This design was run with modified .lib files in place of the original ASAP7 PDK's. Gate delays, capacitances and power were changed (see the excerpt below), so these are not the results of the original ASAP7. The PDK's .lef, .gds and wire RC files are unchanged.

===== config.mk =====
export PLATFORM = asap7
export DESIGN_NAME = root_mul_flat
export DESIGN_NICKNAME = d
export VERILOG_FILES = /design/src/rtl/root_mul_if.sv /design/src/rtl/root_mul.sv /design/src/flat_wrapper.sv
export SDC_FILE = /design/constraint.sdc
export NUM_CORES = 1
export LEC_CHECK = 0
export BUFFER_PORTS_ARGS = -buffer_cell BUFx2_ASAP7_75t_R
export CAP_MARGIN = 20
export CORE_MARGIN = 1.2
export CORE_UTILIZATION = 50
export CORNER = TC
export CTS_CLUSTER_SIZE = 8
export DETAILED_ROUTE_END_ITERATION = 12
export HOLD_SLACK_MARGIN = 10.0
export PLACE_DENSITY = 0.7
export SYNTH_ARGS = -nofsm -noshare
export SYNTH_HDL_FRONTEND = slang
export SYNTH_SLANG_ARGS = --single-unit
export TC_NLDM_LIB_FILES = /design/modified/asap7sc7p5t_AO_RVT_TT_nldm_211120.lib /design/modified/asap7sc7p5t_INVBUF_RVT_TT_nldm_220122.lib /design/modified/asap7sc7p5t_OA_RVT_TT_nldm_211120.lib /design/modified/asap7sc7p5t_SIMPLE_RVT_TT_nldm_211120.lib /design/modified/asap7sc7p5t_SEQ_RVT_TT_nldm_220123.lib

===== constraint.sdc =====
# times in ps, capacitances in fF
create_clock -name clk -period 650 [get_ports clk]
set_input_delay 65 -clock clk [delete_from_list [all_inputs] [get_ports clk]]
set_output_delay 65 -clock clk [all_outputs]
set_load 1 [all_outputs]

===== src/rtl/root_mul_if.sv =====
`timescale 1ns/1ps
// root_mul_if: start/busy/done handshake and operand/result bus of root_mul.
// The controller drives through the master modport; root_mul uses the slave modport.
interface root_mul_if #(
    parameter int A_W = 8,
    parameter int B_W = 8
);
    localparam int RES_W = A_W + (B_W + 32'sd1) / 32'sd2;

    logic             start;
    logic             mode_i;
    logic [A_W-1:0]   a_i;
    logic [B_W-1:0]   b_i;
    logic [RES_W-1:0] result;
    logic             busy;
    logic             done;

    modport master (
        output start, mode_i, a_i, b_i,
        input  result, busy, done
    );

    modport slave (
        input  start, mode_i, a_i, b_i,
        output result, busy, done
    );
endinterface


===== src/rtl/root_mul.sv =====
`timescale 1ns/1ps
// root_mul: iterative result = a * floor(root(b)); cube root (mode 0) or square root (mode 1).
// The root is extracted one digit per cycle (restoring method), then multiplied
// by shift-add over the latched a, LSB first.
// Optional build macro ROOT_MUL_EARLY_EXIT_EN: the multiply phase stops as soon as
// the remaining multiplier bits are all zero (minimum one cycle); results are unchanged.
module root_mul #(
    parameter int A_W = 8,
    parameter int B_W = 8
) (
    input  logic      clk,
    input  logic      rst,
    root_mul_if.slave bus
);
    localparam int RES_W = A_W + (B_W + 32'sd1) / 32'sd2;
    localparam int CB_IT = (B_W + 32'sd2) / 32'sd3;
    localparam int SQ_IT = (B_W + 32'sd1) / 32'sd2;
    // Root width: the square root is the wider of the two roots.
    localparam int YW    = SQ_IT;
    // Trial value width: holds 3*y'*(y'+1)+1 for the widest y' without truncation.
    localparam int TW    = B_W + 32'sd2 * YW + 32'sd4;
    localparam int CW    = $clog2(SQ_IT + 32'sd1);
    localparam int KW    = $clog2(A_W + 32'sd1);

    localparam logic [CW-1:0] CB_LAST = CW'(CB_IT - 32'sd1);
    localparam logic [CW-1:0] SQ_LAST = CW'(SQ_IT - 32'sd1);
    localparam logic [CW-1:0] CNT_ONE = CW'(1'b1);
    localparam logic [KW-1:0] K_LAST  = KW'(A_W - 32'sd1);
    localparam logic [KW-1:0] K_ONE   = KW'(1'b1);
    localparam logic [TW-1:0] T_ONE   = TW'(1'b1);
    localparam logic [TW-1:0] T_THREE = TW'(2'b11);

    typedef enum logic [1:0] {
        S_IDLE = 2'd0,
        S_ROOT = 2'd1,
        S_MUL  = 2'd2
    } state_t;

    state_t           state_q, state_d;
    logic             mode_q, mode_d;
    logic [A_W-1:0]   m_q, m_d;
    logic [B_W-1:0]   x_q, x_d;
    logic [YW-1:0]    y_q, y_d;
    logic [CW-1:0]    cnt_q, cnt_d;
    logic [KW-1:0]    k_q, k_d;
    logic [RES_W-1:0] ysh_q, ysh_d;
    logic [RES_W-1:0] acc_q, acc_d;
    logic [RES_W-1:0] result_q, result_d;
    logic             busy_q, busy_d;
    logic             done_q, done_d;

    logic [TW-1:0]    y2_s;
    logic [TW-1:0]    t_cube_s;
    logic [TW-1:0]    t_sq_s;
    logic [TW-1:0]    t_s;
    logic [31:0]      cnt32_s;
    logic [31:0]      sh_s;
    logic             take_s;
    logic [RES_W-1:0] add_s;
    logic             last_mul_s;

    // Next-state logic for the IDLE -> ROOT -> MUL sequence and the datapath registers.
    always_comb begin
        state_d  = state_q;
        mode_d   = mode_q;
        m_d      = m_q;
        x_d      = x_q;
        y_d      = y_q;
        cnt_d    = cnt_q;
        k_d      = k_q;
        ysh_d    = ysh_q;
        acc_d    = acc_q;
        result_d = result_q;
        busy_d   = busy_q;
        done_d   = 1'b0;

        // Trial value for the current digit; s = 3*cnt (cube) or 2*cnt (square).
        y2_s     = TW'(y_q) << 1;
        t_cube_s = T_THREE * y2_s * (y2_s + T_ONE) + T_ONE;
        t_sq_s   = (y2_s << 1) + T_ONE;
        t_s      = mode_q ? t_sq_s : t_cube_s;
        cnt32_s  = 32'(cnt_q);
        sh_s     = mode_q ? (cnt32_s + cnt32_s) : (cnt32_s + cnt32_s + cnt32_s);
        take_s   = ((TW'(x_q) >> sh_s) >= t_s);
        add_s    = m_q[0] ? ysh_q : {RES_W{1'b0}};
`ifdef ROOT_MUL_EARLY_EXIT_EN
        last_mul_s = ((m_q >> 1) == {A_W{1'b0}}) || (k_q == K_LAST);
`else
        last_mul_s = (k_q == K_LAST);
`endif

        case (state_q)
            S_IDLE: begin
                if (bus.start) begin
                    mode_d  = bus.mode_i;
                    m_d     = bus.a_i;
                    x_d     = bus.b_i;
                    y_d     = {YW{1'b0}};
                    acc_d   = {RES_W{1'b0}};
                    k_d     = {KW{1'b0}};
                    cnt_d   = bus.mode_i ? SQ_LAST : CB_LAST;
                    busy_d  = 1'b1;
                    state_d = S_ROOT;
                end else begin
                    state_d = S_IDLE;
                end
            end
            S_ROOT: begin
                if (take_s) begin
                    x_d = x_q - B_W'(t_s << sh_s);
                end else begin
                    x_d = x_q;
                end
                // y <= 2y + digit; the root never outgrows YW bits.
                y_d = YW'({y_q, take_s});
                if (cnt_q == {CW{1'b0}}) begin
                    ysh_d   = RES_W'(y_d);
                    acc_d   = {RES_W{1'b0}};
                    k_d     = {KW{1'b0}};
                    state_d = S_MUL;
                end else begin
                    cnt_d = cnt_q - CNT_ONE;
                end
            end
            S_MUL: begin
                acc_d = acc_q + add_s;
                m_d   = m_q >> 1;
                ysh_d = ysh_q << 1;
                k_d   = k_q + K_ONE;
                if (last_mul_s) begin
                    result_d = acc_d;
                    busy_d   = 1'b0;
                    done_d   = 1'b1;
                    state_d  = S_IDLE;
                end else begin
                    state_d = S_MUL;
                end
            end
            default: begin
                busy_d  = 1'b0;
                state_d = S_IDLE;
            end
        endcase
    end

    // State and datapath registers with synchronous active-low reset.
    always_ff @(posedge clk) begin
        if (!rst) begin
            state_q  <= S_IDLE;
            mode_q   <= 1'b0;
            m_q      <= {A_W{1'b0}};
            x_q      <= {B_W{1'b0}};
            y_q      <= {YW{1'b0}};
            cnt_q    <= {CW{1'b0}};
            k_q      <= {KW{1'b0}};
            ysh_q    <= {RES_W{1'b0}};
            acc_q    <= {RES_W{1'b0}};
            result_q <= {RES_W{1'b0}};
            busy_q   <= 1'b0;
            done_q   <= 1'b0;
        end else begin
            state_q  <= state_d;
            mode_q   <= mode_d;
            m_q      <= m_d;
            x_q      <= x_d;
            y_q      <= y_d;
            cnt_q    <= cnt_d;
            k_q      <= k_d;
            ysh_q    <= ysh_d;
            acc_q    <= acc_d;
            result_q <= result_d;
            busy_q   <= busy_d;
            done_q   <= done_d;
        end
    end

    assign bus.result = result_q;
    assign bus.busy   = busy_q;
    assign bus.done   = done_q;
endmodule


===== src/flat_wrapper.sv =====
// flat-port wrapper written by rule: the top's interface ports become plain ports
module root_mul_flat 
#(
    parameter int A_W = 8,
    parameter int B_W = 8
)
  (clk, rst, bus_start, bus_mode_i, bus_a_i, bus_b_i, bus_result, bus_busy, bus_done);
  root_mul_if #(.A_W(A_W), .B_W(B_W)) bus_i ();
  input  logic clk;
  input  logic rst;
  input wire logic [$bits(bus_i.start)-1:0] bus_start;
  input wire logic [$bits(bus_i.mode_i)-1:0] bus_mode_i;
  input wire logic [$bits(bus_i.a_i)-1:0] bus_a_i;
  input wire logic [$bits(bus_i.b_i)-1:0] bus_b_i;
  output wire logic [$bits(bus_i.result)-1:0] bus_result;
  output wire logic [$bits(bus_i.busy)-1:0] bus_busy;
  output wire logic [$bits(bus_i.done)-1:0] bus_done;
  assign bus_i.start = bus_start;
  assign bus_i.mode_i = bus_mode_i;
  assign bus_i.a_i = bus_a_i;
  assign bus_i.b_i = bus_b_i;
  assign bus_result = bus_i.result;
  assign bus_busy = bus_i.busy;
  assign bus_done = bus_i.done;
  root_mul #(.A_W(A_W), .B_W(B_W)) u_core (.clk(clk), .rst(rst), .bus(bus_i));
endmodule

===== asap7_excerpts/config.mk =====
# Some lines of asap7/config.mk
# The design's config.mk overrides what is set with ?=.
export DONT_USE_CELLS          = *x1p*_ASAP7* *xp*_ASAP7*
export DONT_USE_CELLS          += SDF* ICG*
export MIN_ROUTING_LAYER       ?= M2
export MIN_CLK_ROUTING_LAYER   ?= M4
export MAX_ROUTING_LAYER       ?= M7

===== asap7_excerpts/tech.lef =====
# Some lines of asap7/lef/asap7_tech_1x_201209.lef
LAYER M1
  TYPE ROUTING ;
  DIRECTION VERTICAL ;
  PITCH 0.036 ;
  WIDTH 0.018 ;
END M1
LAYER M2
  TYPE ROUTING ;
  DIRECTION HORIZONTAL ;
  WIDTH 0.018 ;
  PITCH 0.045 0.036 ;
END M2
LAYER M3
  TYPE ROUTING ;
  DIRECTION VERTICAL ;
  PITCH 0.036 ;
  WIDTH 0.018 ;
END M3
LAYER M4
  TYPE ROUTING ;
  DIRECTION HORIZONTAL ;
  PITCH 0.048 ;
  WIDTH 0.024 ;
END M4
LAYER M5
  TYPE ROUTING ;
  DIRECTION VERTICAL ;
  PITCH 0.048 ;
  WIDTH 0.024 ;
END M5
LAYER M6
  TYPE ROUTING ;
  DIRECTION HORIZONTAL ;
  PITCH 0.064 ;
  WIDTH 0.032 ;
END M6
LAYER M7
  TYPE ROUTING ;
  DIRECTION VERTICAL ;
  PITCH 0.064 ;
  WIDTH 0.032 ;
  TYPE ROUTING ;
  DIRECTION VERTICAL ;
END M7
# Some lines of asap7/lef/asap7sc7p5t_28_R_1x_220121a.lef
SITE asap7sc7p5t
  CLASS CORE ;
  SIZE 0.054 BY 0.270 ;
END asap7sc7p5t

===== asap7_excerpts/setRC.tcl =====
# Some lines of asap7/setRC.tcl
# Resistance in kohm and capacitance in fF, per um of wire. Final timing uses extracted values instead.
set_layer_rc -layer M2 -resistance 4.62311E-02 -capacitance 1.84542E-01
set_layer_rc -layer M3 -resistance 3.63251E-02 -capacitance 1.53955E-01
set_layer_rc -layer M4 -resistance 2.03083E-02 -capacitance 1.89434E-01
set_layer_rc -layer M5 -resistance 1.93005E-02 -capacitance 1.71593E-01
set_layer_rc -layer M6 -resistance 1.18619E-02 -capacitance 1.76146E-01
set_layer_rc -layer M7 -resistance 1.25311E-02 -capacitance 1.47030E-01
set_wire_rc -signal -resistance 3.23151E-02 -capacitance 1.73323E-01
set_wire_rc -clock -resistance 5.13971E-02 -capacitance 1.44549E-01

===== asap7_excerpts/modified/cells.lib =====
/* modified .lib: these are not the original PDK's values */
/* Excerpt of the modified library that the flow read. It holds, for a selection of cell families,
   the type with the most instances after synthesis of run 1. It also covers part of the worst setup
   path after layout of run 1. Delay tables are given for some arcs of that path, cut to the rows
   and columns near its slews and loads. Of an arc's conditions, only those that set its delay on
   the path are kept. Further tables are examples, with their first few index points only. All files
   have the units and conditions of the first. Other cells, attributes and tables are omitted. */
/* /design/modified/asap7sc7p5t_AO_RVT_TT_nldm_211120.lib (modified) */
library (asap7sc7p5t_AO_RVT_TT_nldm_211120) {
  delay_model : table_lookup;
  capacitive_load_unit (1,ff);
  leakage_power_unit : "1pW";
  time_unit : "1ps";
  voltage_unit : "1V";
  nom_voltage : 0.7;
  lu_table_template (delay_template_7x7_x1) {
    variable_1 : input_net_transition;
    variable_2 : total_output_net_capacitance;
  }
  cell (AO21x1_ASAP7_75t_R) {
    area : 0.08748;
    leakage_power () {
      value : 122.546;
    }
    pin (Y) {
      direction : output;
      function : "(A1 * A2) + (B)";
      max_capacitance : 46.08;
    }
    pin (A1) {
      direction : input;
      capacitance : 0.4337;
    }
    pin (A2) {
      direction : input;
      capacitance : 0.444616;
    }
    pin (B) {
      direction : input;
      capacitance : 0.445175;
    }
  }
  cell (AOI21x1_ASAP7_75t_R) {
    area : 0.11664;
    pin (Y) {
      direction : output;
      function : "(!A1 * !B) + (!A2 * !B)";
      max_capacitance : 23.04;
      timing () {
        related_pin : "B";
        timing_sense : negative_unate;
        timing_type : combinational;
        when : "(A1 * !A2)";
        cell_fall (delay_template_7x7_x1) {
          index_1 ("10, 20, 40");
          index_2 ("0.72, 1.44");
          values ( \
            "6.9981, 8.57707", \
            "9.09451, 11.1888", \
            "11.9245, 14.8672" \
          );
        }
      }
    }
    pin (A1) {
      direction : input;
      capacitance : 0.867766;
    }
    pin (A2) {
      direction : input;
      capacitance : 0.751365;
    }
    pin (B) {
      direction : input;
      capacitance : 0.884809;
    }
  }
}
/* /design/modified/asap7sc7p5t_INVBUF_RVT_TT_nldm_220122.lib (modified) */
library (asap7sc7p5t_INVBUF_RVT_TT_nldm_211120) {
  lu_table_template (delay_template_7x7_x1) {
    variable_1 : input_net_transition;
    variable_2 : total_output_net_capacitance;
  }
  cell (BUFx2_ASAP7_75t_R) {
    area : 0.0729;
    leakage_power () {
      value : 120.055;
    }
    pin (Y) {
      direction : output;
      function : "A";
      max_capacitance : 92.16;
      timing () {
        related_pin : "A";
        timing_sense : positive_unate;
        timing_type : combinational;
        cell_rise (delay_template_7x7_x1) {
          index_1 ("5, 10, 20");
          index_2 ("1.44, 2.88, 5.76");
          values ( \
            "11.826, 14.1413, 18.3136", \
            "13.0674, 15.3341, 19.5828", \
            "15.3233, 17.6053, 21.7592" \
          );
        }
      }
    }
    pin (A) {
      direction : input;
      capacitance : 0.486194;
    }
  }
  cell (INVx1_ASAP7_75t_R) {
    area : 0.04374;
    leakage_power () {
      value : 60.3674;
    }
    pin (Y) {
      direction : output;
      function : "!A";
      max_capacitance : 46.08;
      timing () {
        related_pin : "A";
        timing_sense : negative_unate;
        timing_type : combinational;
        cell_fall (delay_template_7x7_x1) {
          index_1 ("10, 20, 40");
          index_2 ("1.44, 2.88, 5.76");
          values ( \
            "6.90853, 10.089, 16.4215", \
            "9.09452, 12.5132, 18.834", \
            "12.1194, 16.7166, 23.8333" \
          );
        }
      }
    }
    pin (A) {
      direction : input;
      capacitance : 0.619928;
    }
  }
}
/* /design/modified/asap7sc7p5t_OA_RVT_TT_nldm_211120.lib (modified) */
library (asap7sc7p5t_OA_RVT_TT_nldm_211120) {
  lu_table_template (delay_template_7x7_x1) {
    variable_1 : input_net_transition;
    variable_2 : total_output_net_capacitance;
  }
  power_lut_template (power_template_7x7_x1) {
    variable_1 : input_transition_time;
    variable_2 : total_output_net_capacitance;
  }
  cell (OA211x2_ASAP7_75t_R) {
    area : 0.11664;
    pin (Y) {
      direction : output;
      function : "(A1 * B * C) + (A2 * B * C)";
      max_capacitance : 92.16;
      timing () {
        related_pin : "A2";
        timing_sense : positive_unate;
        timing_type : combinational;
        cell_rise (delay_template_7x7_x1) {
          index_1 ("5, 10, 20");
          index_2 ("1.44, 2.88");
          values ( \
            "24.083, 27.9639", \
            "25.327, 29.2165", \
            "28.1912, 32.1099" \
          );
        }
      }
    }
    pin (A1) {
      direction : input;
      capacitance : 0.512497;
    }
    pin (A2) {
      direction : input;
      capacitance : 0.542753;
    }
    pin (B) {
      direction : input;
      capacitance : 0.413503;
    }
    pin (C) {
      direction : input;
      capacitance : 0.424677;
    }
  }
  cell (OA21x2_ASAP7_75t_R) {
    area : 0.10206;
    leakage_power () {
      value : 142.258;
    }
    pin (Y) {
      direction : output;
      function : "(A1 * B) + (A2 * B)";
      max_capacitance : 92.16;
      internal_power () {
        related_pin : "B";
        when : "(!A1 * A2)";
        rise_power (power_template_7x7_x1) {
          index_1 ("5, 10, 20");
          index_2 ("1.44, 2.88");
          values ( \
            "0.132157, 0.138543", \
            "0.129339, 0.135533", \
            "0.126155, 0.129023" \
          );
        }
      }
    }
    pin (A1) {
      direction : input;
      capacitance : 0.582418;
    }
    pin (A2) {
      direction : input;
      capacitance : 0.614136;
    }
    pin (B) {
      direction : input;
      capacitance : 0.601287;
    }
  }
}
/* /design/modified/asap7sc7p5t_SIMPLE_RVT_TT_nldm_211120.lib (modified) */
library (asap7sc7p5t_SIMPLE_RVT_TT_nldm_211120) {
  lu_table_template (delay_template_7x7_x1) {
    variable_1 : input_net_transition;
    variable_2 : total_output_net_capacitance;
  }
  power_lut_template (power_template_7x7_x1) {
    variable_1 : input_transition_time;
    variable_2 : total_output_net_capacitance;
  }
  cell (AND2x2_ASAP7_75t_R) {
    area : 0.08748;
    leakage_power () {
      value : 91.3695;
    }
    pin (Y) {
      direction : output;
      function : "(A * B)";
      max_capacitance : 92.16;
      timing () {
        related_pin : "A";
        timing_sense : positive_unate;
        timing_type : combinational;
        cell_rise (delay_template_7x7_x1) {
          index_1 ("5, 10, 20");
          index_2 ("1.44, 2.88, 5.76");
          values ( \
            "17.0708, 20.2186, 25.6877", \
            "18.1349, 21.2732, 26.7634", \
            "20.1629, 23.2959, 28.772" \
          );
        }
      }
      internal_power () {
        related_pin : "B";
        rise_power (power_template_7x7_x1) {
          index_1 ("5, 10");
          index_2 ("1.44, 2.88");
          values ( \
            "0.161089, 0.168382", \
            "0.157978, 0.165191" \
          );
        }
      }
    }
    pin (A) {
      direction : input;
      capacitance : 0.473659;
    }
    pin (B) {
      direction : input;
      capacitance : 0.515796;
    }
  }
  cell (FAx1_ASAP7_75t_R) {
    area : 0.20412;
    leakage_power () {
      value : 176.117;
    }
    pin (CON) {
      direction : output;
      function : "(!A * !B) + (!A * !CI) + (!B * !CI)";
      max_capacitance : 46.08;
      timing () {
        related_pin : "B";
        timing_sense : negative_unate;
        timing_type : combinational;
        when : "(!A * CI)";
        cell_rise (delay_template_7x7_x1) {
          index_1 ("10, 20, 40");
          index_2 ("0.72, 1.44, 2.88, 5.76");
          values ( \
            "14.982, 18.9478, 26.7139, 41.9985", \
            "17.1164, 21.1196, 28.8902, 44.2521", \
            "21.3499, 25.4245, 33.1962, 48.5942" \
          );
        }
      }
    }
    pin (SN) {
      direction : output;
      function : "(A * B * !CI) + (A * !B * CI) + (!A * B * CI) + (!A * !B * !CI)";
      max_capacitance : 46.08;
    }
    pin (A) {
      direction : input;
      capacitance : 1.93658;
    }
    pin (B) {
      direction : input;
      capacitance : 2.11651;
    }
    pin (CI) {
      direction : input;
      capacitance : 1.58413;
    }
  }
  cell (NAND2x1_ASAP7_75t_R) {
    area : 0.08748;
    leakage_power () {
      value : 51.0919;
    }
    pin (Y) {
      direction : output;
      function : "(!A) + (!B)";
      max_capacitance : 46.08;
      timing () {
        related_pin : "A";
        timing_sense : negative_unate;
        timing_type : combinational;
        cell_rise (delay_template_7x7_x1) {
          index_1 ("5, 10, 20");
          index_2 ("0.72, 1.44");
          values ( \
            "10.7922, 13.875", \
            "12.5762, 15.7602", \
            "16.3807, 19.5047" \
          );
        }
      }
    }
    pin (A) {
      direction : input;
      capacitance : 0.910968;
    }
    pin (B) {
      direction : input;
      capacitance : 0.911105;
    }
  }
  cell (NOR2x1_ASAP7_75t_R) {
    area : 0.08748;
    leakage_power () {
      value : 73.0359;
    }
    pin (Y) {
      direction : output;
      function : "(!A * !B)";
      max_capacitance : 46.08;
      timing () {
        related_pin : "A";
        timing_sense : negative_unate;
        timing_type : combinational;
        cell_rise (delay_template_7x7_x1) {
          index_1 ("5, 10, 20");
          index_2 ("0.72, 1.44");
          values ( \
            "6.36236, 8.28569", \
            "7.39311, 9.33163", \
            "9.02966, 11.1867" \
          );
        }
      }
    }
    pin (A) {
      direction : input;
      capacitance : 0.971319;
    }
    pin (B) {
      direction : input;
      capacitance : 0.986665;
    }
  }
  cell (OR3x1_ASAP7_75t_R) {
    area : 0.08748;
    leakage_power () {
      value : 117.556;
    }
    pin (Y) {
      direction : output;
      function : "(A) + (B) + (C)";
      max_capacitance : 46.08;
      timing () {
        related_pin : "A";
        timing_sense : positive_unate;
        timing_type : combinational;
        cell_fall (delay_template_7x7_x1) {
          index_1 ("40, 80");
          index_2 ("2.88, 5.76, 11.52");
          values ( \
            "32.6849, 40.1903, 54.1918", \
            "38.8348, 46.6206, 60.7366" \
          );
        }
      }
    }
    pin (A) {
      direction : input;
      capacitance : 0.485037;
    }
    pin (B) {
      direction : input;
      capacitance : 0.453511;
    }
    pin (C) {
      direction : input;
      capacitance : 0.453745;
    }
  }
  cell (XNOR2x2_ASAP7_75t_R) {
    area : 0.16038;
    leakage_power () {
      value : 175.037;
    }
    pin (Y) {
      direction : output;
      function : "(A * B) + (!A * !B)";
      max_capacitance : 92.16;
      timing () {
        related_pin : "A";
        timing_sense : negative_unate;
        timing_type : combinational;
        when : "!B";
        cell_fall (delay_template_7x7_x1) {
          index_1 ("20, 40, 80");
          index_2 ("1.44, 2.88, 5.76");
          values ( \
            "37.7684, 41.3118, 47.1211", \
            "42.3363, 45.8844, 51.7012", \
            "48.7307, 52.2654, 58.0682" \
          );
        }
      }
    }
    pin (A) {
      direction : input;
      capacitance : 1.00183;
    }
    pin (B) {
      direction : input;
      capacitance : 0.968558;
    }
  }
}
/* /design/modified/asap7sc7p5t_SEQ_RVT_TT_nldm_220123.lib (modified) */
library (asap7sc7p5t_SEQ_RVT_TT_nldm_220123) {
  lu_table_template (delay_template_7x7) {
    variable_1 : input_net_transition;
    variable_2 : total_output_net_capacitance;
  }
  power_lut_template (passive_power_template_7x1) {
    variable_1 : input_transition_time;
  }
  cell (DFFHQNx1_ASAP7_75t_R) {
    area : 0.2916;
    leakage_power () {
      value : 202.169;
    }
    pin (QN) {
      direction : output;
      function : "IQN";
      max_capacitance : 46.08;
      timing () {
        related_pin : "CLK";
        timing_sense : non_unate;
        timing_type : rising_edge;
        cell_fall (delay_template_7x7) {
          index_1 ("5, 10, 20");
          index_2 ("5.76, 11.52");
          values ( \
            "64.9478, 83.7225", \
            "66.5299, 85.3", \
            "69.5095, 88.2862" \
          );
        }
      }
    }
    pin (CLK) {
      direction : input;
      capacitance : 0.469989;
      internal_power () {
        when : "(!D * !QN)";
        fall_power (passive_power_template_7x1) {
          index_1 ("5, 10, 20");
          values ( \
            "0.648436, 0.644558, 0.637892" \
          );
        }
      }
    }
    pin (D) {
      direction : input;
      capacitance : 0.553234;
    }
    ff (IQN,IQNN) {
      clocked_on : "CLK";
      next_state : "!D";
    }
  }
}

(results with the modified .lib)
# Word level (Yosys, flattened, before mapping)
# Cells that the tools add are included.
# totals
input_bits	20
elab_cells	80
ff_bits	68
out_inout_bits	14
# classes
shifts	2
n_mux	29
addsub	9
reduce_logical	16
eq_ne	8
n_mul	2
bitwise	1
n_lt_le_gt_ge	1
# op_table
cell	count
$mux 12	4
$pmux 12 s3	1
$add 32x3->32	1
$mux 32	1
$pmux 8 s2	2
$shl 20x32->8	1
$shr 8x32->20	1
$mux 8	3
$pmux 12 s2	1
$add 20x1->20 const B	1
$ge 20x20->1	1
$mul 19x20->19	1
$mux 20	1
$add 12x12->12	1
$pmux 4 s3	1
$reduce_and 2->1	6
$reduce_and 3->1	4
$mux 4	2
$pmux 4 s2	1
$sub 8x8->8	1
$add 6x1->7 const B	1
$add 5x1->6 const B	1
$mul 2x4->6 const A	1
$mux 3	2
18 further kinds	28

# Depth between registers and ports, before layout
# Gate-level depths: netlist of run 1.
# logic_depth
depth_word	8
depth_mapped	21
mapped_depth_nobuf	18

# Worst setup path before layout of run 1
# Ideal clock, no wire load.
# synth_timing
path_type	flip-flop to flip-flop
from	register u_core.m_q[0]
to	register u_core.result_q[10] (netlist: u_core.bus.result[10])
period_less_slack_ps	498.4
setup_time_ps	18.0
setup_slack_ps	151.6
n_path_buf	3
stages_incl_launch_ff	21
t_arrival_ps	480.3
path_cell_list	DFFHQNx1 > BUFx2 > BUFx2 > OR3x1 > BUFx2 > FAx1 > OA21x2 > AOI21x1 > MAJx2 > FAx1 > INVx1 > OA21x2 > OA21x2 > OA21x2 > OA21x2 > OAI21x1 > AOI21x1 > FAx1 > XNOR2x2 > XNOR2x2 > OA211x2
# synth_via
elab_chain_cells	2
# synth_rtl
item	line_no	source
start, declared	root_mul.sv:41	logic [A_W-1:0] m_q, m_d;
start signal, assigned	root_mul.sv:151	m_q <= {A_W{1'b0}};
start signal, assigned	root_mul.sv:164	m_q <= m_d;
$mux 12	root_mul.sv:85	add_s = m_q[0] ? ysh_q : {RES_W{1'b0}};
$add 12x12->12	root_mul.sv:126	acc_d = acc_q + add_s;
end signal, assigned	root_mul.sv:158	result_q <= {RES_W{1'b0}};
end signal, assigned	root_mul.sv:171	result_q <= result_d;
end, declared	root_mul.sv:48	logic [RES_W-1:0] result_q, result_d;
# No other way between the ends.
# A chain may end at the register's enable or synchronous reset.

# Final worst setup path of run 1
# layout_timing
from	register u_core.ysh_q[0]
to	register u_core.result_q[10] (netlist: u_core.bus.result[10])
# layout_via
elab_chain_cells	2
# layout_rtl
item	line_no	source
start, declared	root_mul.sv:46	logic [RES_W-1:0] ysh_q, ysh_d;
start signal, assigned	root_mul.sv:156	ysh_q <= {RES_W{1'b0}};
start signal, assigned	root_mul.sv:169	ysh_q <= ysh_d;
$mux 12	root_mul.sv:85	
$add 12x12->12	root_mul.sv:126	
# No other way between the ends.

# The excerpt's cells in the synthesized netlist of run 1
# synth_cells_by_type
cell_type	count	total_area_um2
DFFHQNx1	68	19.829
INVx1	59	2.581
BUFx2	50	3.645
AND2x2	44	3.849
AO21x1	44	3.849
OA21x2	42	4.287
OA211x2	40	4.666
NOR2x1	35	3.062
NAND2x1	33	2.887
OR3x1	26	2.274
XNOR2x2	12	1.925
FAx1	10	2.041
AOI21x1	7	0.816
types not in the excerpt (33)	176	21.680
all cells	646	77.391

# Cell delays on the worst setup path of the routed design of run 1
# Loads are pin plus wire capacitance. Wire resistance can move a delay away from a plain table lookup.
# layout_path_start
path_type	flip-flop to flip-flop
launch_clock_arrival_ps	40.8
# layout_arcs
cell_type	arc	edges	wire_delay_in_ps	input_transition_ps	fanout	load_fF	arc_delay_ps	out_arrival_ps
DFFHQNx1	CLK -> QN	rise -> fall	0.0	14.7	6	5.81	67.9	108.7
OR3x1	A -> Y	fall -> fall	0.3	49.9	2	3.04	34.5	143.6
FAx1	B -> CON	fall -> rise	0.2	20.9	3	3.85	34.0	177.8
OA21x2	A1 -> Y	rise -> rise	0.4	58.9	1	0.99	31.8	210.0
AOI21x1	B -> Y	rise -> fall	0.1	10.7	1	1.26	8.3	218.5
MAJx2	B -> Y	fall -> fall	0.1	19.7	1	2.15	23.4	242.0
FAx1	B -> CON	fall -> rise	0.1	10.5	1	0.65	14.7	256.8
INVx1	A -> Y	rise -> fall	0.0	25.1	4	3.93	15.8	272.6
OA21x2	A2 -> Y	fall -> fall	0.3	22.0	1	0.74	25.5	298.4
OA21x2	A2 -> Y	fall -> fall	0.1	8.9	1	0.78	21.8	320.3
OA21x2	A2 -> Y	fall -> fall	0.1	9.2	4	3.56	27.8	348.2
OA21x2	A2 -> Y	fall -> fall	0.4	18.0	1	1.09	25.2	373.7
OAI21x1	A2 -> Y	fall -> rise	0.1	10.4	2	1.51	14.0	387.8
AOI21x1	A2 -> Y	rise -> fall	0.1	27.6	1	2.26	14.5	402.3
FAx1	B -> CON	fall -> rise	0.2	18.3	1	1.04	18.5	421.0
XNOR2x2	A -> Y	rise -> fall	0.1	30.3	3	2.25	42.1	463.2
XNOR2x2	B -> Y	fall -> rise	0.1	14.7	1	0.70	28.8	492.1
OA211x2	A2 -> Y	rise -> rise	0.1	9.7	1	0.63	23.1	515.3
# layout_capture
t_arrival_ps	515.3
t_required_ps	679.8
setup_slack_ps	164.5

(results with the modified .lib)
==> results of run 1 <==
==> power breakdown <==
| part | switching, mW | total, mW | internal [mW] |
|---|---|---|---|
| Sequential | 0.0132 | 0.167 | 0.154 |
| Clock | 0.0411 | 0.0674 | 0.0263 |
| Combinational | 0.0818 | 0.162 | 0.0804 |
| Total | 0.136 | 0.397 | 0.261 |
==> per-layer routing <==
metal  wire length (um)  global-route usage [%]
M5                   23                    1.45
M6                    0                       0
M7                    0                       0
M3                  736                    15.8
M4                  168                    1.93
M2                  637                    21.5
==> through the flow <==
step           utilization, %  cell area [um^2]  std cells
5_1_grt                  52.5              78.9        725
2_1_floorplan               -              77.4        646
3_5_place_dp             51.6              77.6        710
3_3_place_gp             51.6              77.6        710
4_1_cts                  52.5              78.9        725
6_report                 52.5              78.9        725
==> logic make-up (layout without fill, tap and decap cells) <==
logic type                 Yosys count  count (layout)
and+or+nand+nor                    214             214
AOI/OAI and AO/OA                  207             207
buffers and inverters              126             115
DFF                                 68              68
adders and majority gates           17              17
xor gates and xnor gates            14              14
==> cells in the final DEF, fill, tap and decap left out, types with 13 or more instances in the layout <==
master	n
BUFx2	36
NAND2x1	33
AO32x1	15
OA21x2	42
NOR2x1	35
AND3x1	31
OR3x1	26
DFFHQNx1	68
AO21x1	44
OA211x2	40
OR2x2	15
AND2x2	44
INVx1	59
AO221x1	13
==> state kept, by name, indices dropped and copies added, names as in the netlist <==
register and flops:
u_core.acc_q 12, u_core.bus.result 12, u_core.ysh_q 12, u_core.m_q 8, u_core.x_q 8, u_core.k_q 4
u_core.y_q 4, u_core.cnt_q 3, u_core.state_q 2, u_core.bus.busy 1, u_core.bus.done 1, u_core.mode_q 1
==> worst max path at each step <==
stage	start	endpoint
finish	u_core.ysh_q[0]	u_core.bus.result[10]
global route	u_core.ysh_q[0]	u_core.bus.result[10]
CTS	u_core.ysh_q[0]	u_core.bus.result[10]
detailed placement	u_core.ysh_q[0]	u_core.bus.result[10]
global placement	u_core.ysh_q[0]	u_core.bus.result[10]
floorplan	u_core.m_q[0]	u_core.bus.result[10]
==> area by class of cell <==
cell class / instances / area share [%]
multi-input cells: 452 / 62.8
flip-flops and latches: 68 / 25.1
inverters: 63 / 3.61
repair buffers: 37 / 3.49
well taps: 90 / 3.33
clock buffers: 12 / 1.44
clock inverters: 3 / 0.222
==> out/metrics.yaml, run 1 <==
status:
  outcome: "finished clean"
cts:
  clkLatencyLatePin_ps: 41
  cts_buffers: 9
  cts_tree: "done"
  postCtsSetupBuffers: 0
  cts.sinks: 68
  cts_resized: 0
  root_buffer: "BUFx4"
  clockBufferDepth: 2
  cts_hold_buf: 0
  cts-htree-levels: 3
  cts.clk_slew.worst_paths_ps: 15
timing:
  tns_ps: 0
  finalWorstPathRequiredPeriod_ps: 486
  slew_headroom_pct: 48.9
  clock.fmax_mhz: 2060
  finalCritPeriodShare_pct: 74.7
  hold_violations: 0
  setup_viol: 0
  rsz0062_at_grt: "no"
  worst_hold_slack_ps: 50.7
  clock_skew_ps: 2.75
  slew_viol_final: 0
  fin_ws_ps: 164
  worstMarginPinSlew_ps: 164
detailed_routing:
  drt-total-wl_um: 1570
  drc_errors: 0
  vias: 5731
  wl_per_cell_um: 2.16
  ant_nets: 0
  first_pass_iters: 4
  vias_per_cell: 7.90
  drtIter0Drc: 193
critical_path:
  crit_path_start_kind: "flip-flop"
  crit_type: "reg2reg"
  critPathBufInv: 1
  cpMostUsedCell: "OA21x2"
  worstPathArrival_ps: 515
  r2r_slack_ps: 164
  slowest_delay_ps: 68
  critPathTopFamily: "compound AO/OA/AOI/OAI gates"
  worstPathMaxFanout: 6
  r2r_cells: 17
  crit_cells: 17
  slowest_stage: "DFFHQNx1"
  rr_startpoint: "u_core.ysh_q[0]"
  r2r-end: "u_core.bus.result[10]"
  cp-end-kind: "flip-flop"
  worstPathRequired_ps: 680
  path_cells: "OR3x1 > FAx1 > OA21x2 > AOI21x1 > MAJx2 > FAx1 > INVx1 > OA21x2 > OA21x2 > OA21x2 > OA21x2 > OAI21x1 > AOI21x1 > FAx1 > XNOR2x2 > XNOR2x2 > OA211x2"
global_routing:
  grt_pass1_vias: 5098
  grt_max_degree: 69
  grt.total_usage_pct: 8.39
  grt_overflow: 0
  grt_pass1_wl_um: 2490
layout:
  final_layout_size_suffix_gt1_share_pct: 37.0
  seq_area_um2: 19.8
  area.growth.synth_to_final_pct: 1.90
  finalNetCount: 661
  antenna_cells: 0
  nFillCells: 812
  multi_input_area_um2: 49.5
yosys:
  yosysSeqAreaShare_pct: 25.6
  async_reset_ff_share_pct: 0
  syn_area_per_cell_um2: 0.120
  yosys.area_share.simple_pct: 25.5
  synth_top_area_share_pct: 25.6
  synth-main-ff-cell: "DFFHQNx1"
  synth.largest_area_cell: "DFFHQNx1"
  synthTopCellsByCount: "DFFHQNx1 (68), INVx1 (59), BUFx2 (50)"
  yosys_warnings: 1
  synth_most_common_cell: "DFFHQNx1"
  synth_fp_nets: 676
  ys_ff_latch: 68
  synth_cells: 646
  syn-cell-area_um2: 77.4
  synth_fa_ha_area_share_pct: 3.82
  netlist_top_cells_area: "DFFHQNx1 (26%), OA211x2 (6.0%), OA21x2 (5.5%), AND2x2 (5.0%), AO21x1 (5.0%)"
  synth_comb_area_leader: "compound AO/OA/AOI/OAI gates"
  synth_compound_area_share_pct: 31.8
  synth_cell_type_count: 46
  synth-xor-area-share_pct: 2.90
power_and_ir_drop:
  powerDensity_nw_per_um2: 5030
  total_power_mw: 0.397
  leakage_nw: 61.1
  ir_drop_v: 0.00111
die:
  die_area_um2: 220
  row_count: 45
  ios: 34
  die_w_um: 14.8
  core-area_um2: 150
  fp.dieH_um: 14.8
  start_util_pct: 51.5
hold_path:
  min_to: "u_core.bus.result[6]"
  worstHoldPathCells: 1
  hp-start: "u_core.bus.result[6]"
  hold_path_class: "reg2reg"
job:
  drv_cap: 0
placement:
  dp_slack_ps: 162
  dp_hpwl_um: 1130
  gp_congestion: 0.576
  port_buffers: 33
No activity file was read; power rests on OpenSTA's default activity.
==> run 2, diff against run 1 <==
Settings changed: PLACE_DENSITY 0.7 to 0.73.
Clock period 650 ps to 443 ps, I/O delays scaled along.
(results with the modified .lib)
==> run 2 against run 1 <==
Clock power up 59%. Sequential cell count stayed put. Combinational power rose by 54%. Global-route usage rose by 0.077 points. Cell area increased by 1.9%. Register-to-register slack got worse by 150 ps. Maximum frequency grew 13%. Sequential power up 43%. Worst setup slack worse by 150 ps. Critical endpoint unchanged. Largest power group is now combinational logic. Highest routed layer unchanged.
==> out/metrics.yaml, run 2 (synthesis gave the netlist of run 1 again) <==
global_routing:
  grt_max_degree: 69
  grt_pass1_wl_um: 2500
  grt_overflow: 0
  grt_pass1_vias: 5124
  grt.total_usage_pct: 8.47
detailed_routing:
  ant_nets: 0
  drtIter0Drc: 228
  vias: 5948
  vias_per_cell: 8.05
  first_pass_iters: 4
  drc_errors: 0
  drt-total-wl_um: 1590
  wl_per_cell_um: 2.14
timing:
  setup_viol: 0
  clock_skew_ps: 2.67
  worstMarginPinSlew_ps: 204
  slew_viol_final: 0
  hold_violations: 0
  finalCritPeriodShare_pct: 97.1
  finalWorstPathRequiredPeriod_ps: 430
  tns_ps: 0
  clock.fmax_mhz: 2330
  slew_headroom_pct: 36.4
  rsz0062_at_grt: "yes"
  worst_hold_slack_ps: 31.7
placement:
  gp_congestion: 0.550
  dp_hpwl_um: 1150
  port_buffers: 33
  place_inst: 721
power_and_ir_drop:
  p_seq_share_pct: 40.1
  clkPwrFrac_pct: 18.1
  powerDensity_nw_per_um2: 7400
  ir_drop_v: 0.00212
  internal_power_mw: 0.394
  p_sw_mw: 0.201
  leakage_nw: 63.7
  p_comb_share_pct: 41.8
  p_sw_share_pct: 33.8
cts:
  cts_resized: 0
  clockBufferDepth: 2
  root_buffer: "BUFx4"
  clkLatencyLatePin_ps: 41
  postCtsSetupBuffers: 0
  cts.clk_slew.worst_paths_ps: 15
  cts_tree: "done"
  cts-htree-levels: 3
  cts.sinks: 68
  cts_hold_buf: 0
  cts_buffers: 9
layout:
  layout_common_cells: "DFFHQNx1 (68), INVx1 (59), AO21x1 (44), AND2x2 (44), OA21x2 (42)"
  layout_commonest_cell: "DFFHQNx1"
  area.growth.synth_to_final_pct: 3.86
  final_util_pct: 53.5
  final_layout_size_suffix_gt1_share_pct: 38.4
  finalNetCount: 674
  layout.cells.non_filler: 739
  antenna_cells: 0
critical_path:
  rr_startpoint: "u_core.m_q[0]"
  worstPathArrival_ps: 460
  cp-end-kind: "flip-flop"
  cpMostUsedCell: "OA21x2"
  path_cells: "OR3x1 > FAx1 > OA21x2 > AOI21x1 > MAJx2 > FAx1 > INVx1 > OA21x2 > OA21x2 > OA21x2 > OA21x2 > OAI21x1 > AOI21x1 > FAx1 > XNOR2x2 > XNOR2x2 > OA211x2"
  critPathBufInv: 1
  crit_type: "reg2reg"
  r2r-end: "u_core.bus.result[10]"
  r2r_cells: 17
  worstPathRequired_ps: 473
  critPathTopFamily: "compound AO/OA/AOI/OAI gates"
  r2r_slack_ps: 13
  crit_path_start_kind: "flip-flop"
  slowest_delay_ps: 54
  slowest_stage: "DFFHQNx1"
  worstPathMaxFanout: 4
hold_path:
  hold_path_class: "in2reg"
  worstHoldPathCells: 3
  hp-start: "bus_a_i[7]"
  min_to: "u_core.m_q[7]"
die:
  row_count: 45
  ios: 34
  fp.dieH_um: 14.8
  die_area_um2: 220
  core-area_um2: 150
  die_w_um: 14.8
  start_util_pct: 51.5
job:
  drv_cap: 0
status:
  outcome: "finished clean"
run 2: layout make-up:
cell class	instances	area, um^2
fillers	794	69.9
well taps	90	2.62
clock inverters	1	0.0729
clock buffers	15	1.44
repair buffers	50	4.07
flip-flops and latches	68	19.8
multi-input cells	452	49.5
inverters	63	2.84
run 2: per-layer routing:
layer / GRT usage, % / routed length [um] / up-vias
M1: - / - / 2250
M2: 20.7 / 623 / 3248
M3: 16.5 / 771 / 422
M4: 2.18 / 167 / 28
M5: 1.48 / 22 / 0
M6: 0 / 0 / 0
M7: 0 / 0 / -
run 2: stage by stage:
step | power [mW] | cell area, um^2 | setup slack [ps]
2_1_floorplan | 0.473 | 77.5 | -37.4
3_3_place_gp | 0.488 | 78.7 | 8.50
3_5_place_dp | 0.491 | 78.7 | 3.64
4_1_cts | 0.594 | 80.2 | 5.80
5_1_grt | 0.611 | 80.4 | -2.28
6_report | 0.595 | 80.4 | 13.1
run 2: worst min-delay path, cell delays in order:
cell	delay (ps)
BUFx2	10
AO22x1	16
AND2x2	15
run 2: worst max path at each step:
| stage | endpoint | cells past startpoint | from |
|---|---|---|---|
| 6_report | u_core.bus.result[10] | 17 | u_core.m_q[0] |
| 3_3_place_gp | u_core.bus.result[10] | 17 | u_core.m_q[0] |
| 5_1_grt | u_core.bus.result[10] | 17 | u_core.m_q[0] |
| 4_1_cts | u_core.bus.result[10] | 17 | u_core.m_q[0] |
| 2_1_floorplan | u_core.bus.result[10] | 20 | u_core.m_q[0] |
| 3_5_place_dp | u_core.bus.result[10] | 17 | u_core.m_q[0] |
run 2: power groups by stage:
stage          logic (mW)  clock network [mW]  registers (mW)
2_1_floorplan       0.232                   0           0.241
3_3_place_gp        0.243                   0           0.245
3_5_place_dp        0.246                   0           0.245
4_1_cts             0.247               0.109           0.239
5_1_grt             0.258               0.114           0.239
6_report            0.249               0.107           0.239
==> run 3, diff against run 2 <==
Settings changed: CORE_UTILIZATION 50 to 40, PLACE_DENSITY 0.73 to 0.61.
(results with the modified .lib)
==> run 3 against run 2 <==
Worst hold slack better by 0.83 ps. First-iteration DRC count shrank 41%. Combinational power barely moved. Non-clock buffer count is 3 higher. Cell area increased by 0.63%. Critical path depth is the same. Worst setup slack got worse by 2.2 ps. Critical path type unchanged.
==> out/metrics.yaml, run 3 (synthesis gave the netlist of run 1 again) <==
critical_path:
  critPathBufInv: 1
  critPathTopFamily: "compound AO/OA/AOI/OAI gates"
  worstPathArrival_ps: 462
  crit_cells: 17
  cpMostUsedCell: "OA21x2"
  cp-startpoint: "u_core.m_q[0]"
  slowest_stage: "DFFHQNx1"
  r2r_cells: 17
  rr_startpoint: "u_core.m_q[0]"
  crit_type: "reg2reg"
  worstPathMaxFanout: 4
  r2r_slack_ps: 11
  crit_path_start_kind: "flip-flop"
  worstPathRequired_ps: 473
  worstSetupEndpoint: "u_core.bus.result[10]"
  slowest_delay_ps: 54
  r2r-end: "u_core.bus.result[10]"
  cp-end-kind: "flip-flop"
  path_cells: "OR3x1 > FAx1 > OA21x2 > AOI21x1 > MAJx2 > FAx1 > INVx1 > OA21x2 > OA21x2 > OA21x2 > OA21x2 > OAI21x1 > AOI21x1 > FAx1 > XNOR2x2 > XNOR2x2 > OA211x2"
power_and_ir_drop:
  p_seq_share_pct: 39.9
  powerDensity_nw_per_um2: 7410
  p_sw_mw: 0.207
  ir_drop_v: 0.00201
  total_power_mw: 0.600
  p_sw_share_pct: 34.5
  internal_power_mw: 0.393
  p_comb_share_pct: 41.6
  clkPwrFrac_pct: 18.5
  leakage_nw: 64.0
detailed_routing:
  drt-total-wl_um: 1660
  ant_nets: 0
  drc_errors: 0
  wl_m4_um: 139
  wl_m2_um: 678
  highest_layer: "M5"
  vias_per_cell: 7.85
  drtIter0Drc: 134
  first_pass_iters: 7
  vias: 5902
  wl_per_cell_um: 2.21
  wl_m3_um: 816
cts:
  cts.sinks: 68
  cts.clk_slew.worst_paths_ps: 16
  clkLatencyLatePin_ps: 42
  cts-htree-levels: 3
  root_buffer: "BUFx4"
  cts_hold_buf: 0
  cts_tree: "done"
  clockBufferDepth: 2
  cts_buffers: 9
timing:
  slew_headroom_pct: 36.7
  slew_viol_final: 0
  setup_viol: 0
  clock.fmax_mhz: 2310
  hold_violations: 0
  worstMarginPinSlew_ps: 203
  finalCritPeriodShare_pct: 97.6
  finalWorstPathRequiredPeriod_ps: 432
  clock_skew_ps: 3.57
layout:
  layout_common_cells: "DFFHQNx1 (68), INVx1 (59), AO21x1 (44), AND2x2 (44), OA21x2 (42)"
  area.growth.synth_to_final_pct: 4.52
  layout.cells.non_filler: 752
  final_layout_size_suffix_gt1_share_pct: 38.7
  antenna_cells: 0
  finalNetCount: 677
  layout_commonest_cell: "DFFHQNx1"
status:
  outcome: "finished clean"
hold_path:
  hold_path_class: "in2reg"
die:
  start_util_pct: 41.5
  fp.dieH_um: 16.3
  row_count: 50
  die_w_um: 16.3
  die_area_um2: 266
  core-area_um2: 187
  ios: 34
placement:
  place_inst: 733
  port_buffers: 33
  gp_congestion: 0.598
  dp_hpwl_um: 1210
job:
  drv_cap: 0
global_routing:
  grt_pass1_wl_um: 2630
  grt_pass1_vias: 5219
  grt_max_degree: 69
  grt.total_usage_pct: 7.52
  grt_overflow: 0
run 3: cell count changes in the layout (fill, tap and decap cells not counted):
cell and change:
BUFx2 -4, BUFx3 +4, BUFx4f +1, BUFx6f -1, INVx2 +2, INVx3 +1
run 3: worst reg2reg max path, stage delays in order (launching register included):
cell and delay [ps]:
DFFHQNx1 54, OR3x1 31, FAx1 20, OA21x2 26
AOI21x1 8, MAJx2 21, FAx1 14, INVx1 12
OA21x2 24, OA21x2 22, OA21x2 25, OA21x2 24
OAI21x1 15, AOI21x1 14, FAx1 18, XNOR2x2 42
XNOR2x2 29, OA211x2 24
run 3: what timing repair did:
action                     in CTS  in global routing
gates resized for setup         0                  0
setup buffers                   0                  3
setup endpoints to repair       0                  2
run 3: metal layers:
layer  GRT usage, %  vias to the layer above
M1                -                     2256
M2             18.2                     3307
M3             14.9                      313
M4             1.93                       26
M5             1.30                        0
M6                0                        0
M7                0                        -
run 3: final cells by class:
cell class                 instances  area (um^2)
timing repair buffer              53         4.27
clock inverter                     4        0.262
tap                              100         2.92
sequential                        68         19.8
inverter                          63         2.84
fill                             969          106
clock buffer                      12         1.27
multi-input combinational        452         49.5
run 3: power by group through the flow:
stage | clock (mW) | sequential, mW | combinational, mW
after floorplan | 0 | 0.241 | 0.232
after global placement | 0 | 0.245 | 0.246
after detailed placement | 0 | 0.246 | 0.247
after CTS | 0.113 | 0.239 | 0.248
after global routing | 0.119 | 0.239 | 0.260
final | 0.111 | 0.239 | 0.250
run 3: metrics by stage:
step	instance area [um^2]	util (%)	TNS, ps	setup slack, ps	hold slack (ps)
CTS	80.6	43.2	0	0.563	30.8
global route	80.9	43.3	-0.409	-0.409	30.3
finish	80.9	43.3	0	10.8	32.6
global placement	79.1	42.4	0	3.52	51.1
detailed placement	79.1	42.4	-1.60	-1.60	50.5
floorplan	77.5	-	-69.0	-37.4	48.2
run 3: worst min path at each step:
stage / from / slack (ps) / cells after the start / end
6_report: bus_a_i[7] / 33 / 3 / u_core.m_q[7]
5_1_grt: bus_a_i[7] / 30 / 3 / u_core.m_q[7]
4_1_cts: bus_a_i[7] / 31 / 3 / u_core.m_q[7]
3_5_place_dp: u_core.bus.result[6] / 51 / 1 / u_core.bus.result[6]
3_3_place_gp: u_core.bus.result[6] / 51 / 1 / u_core.bus.result[6]
2_1_floorplan: u_core.bus.result[6] / 48 / 1 / u_core.bus.result[6]
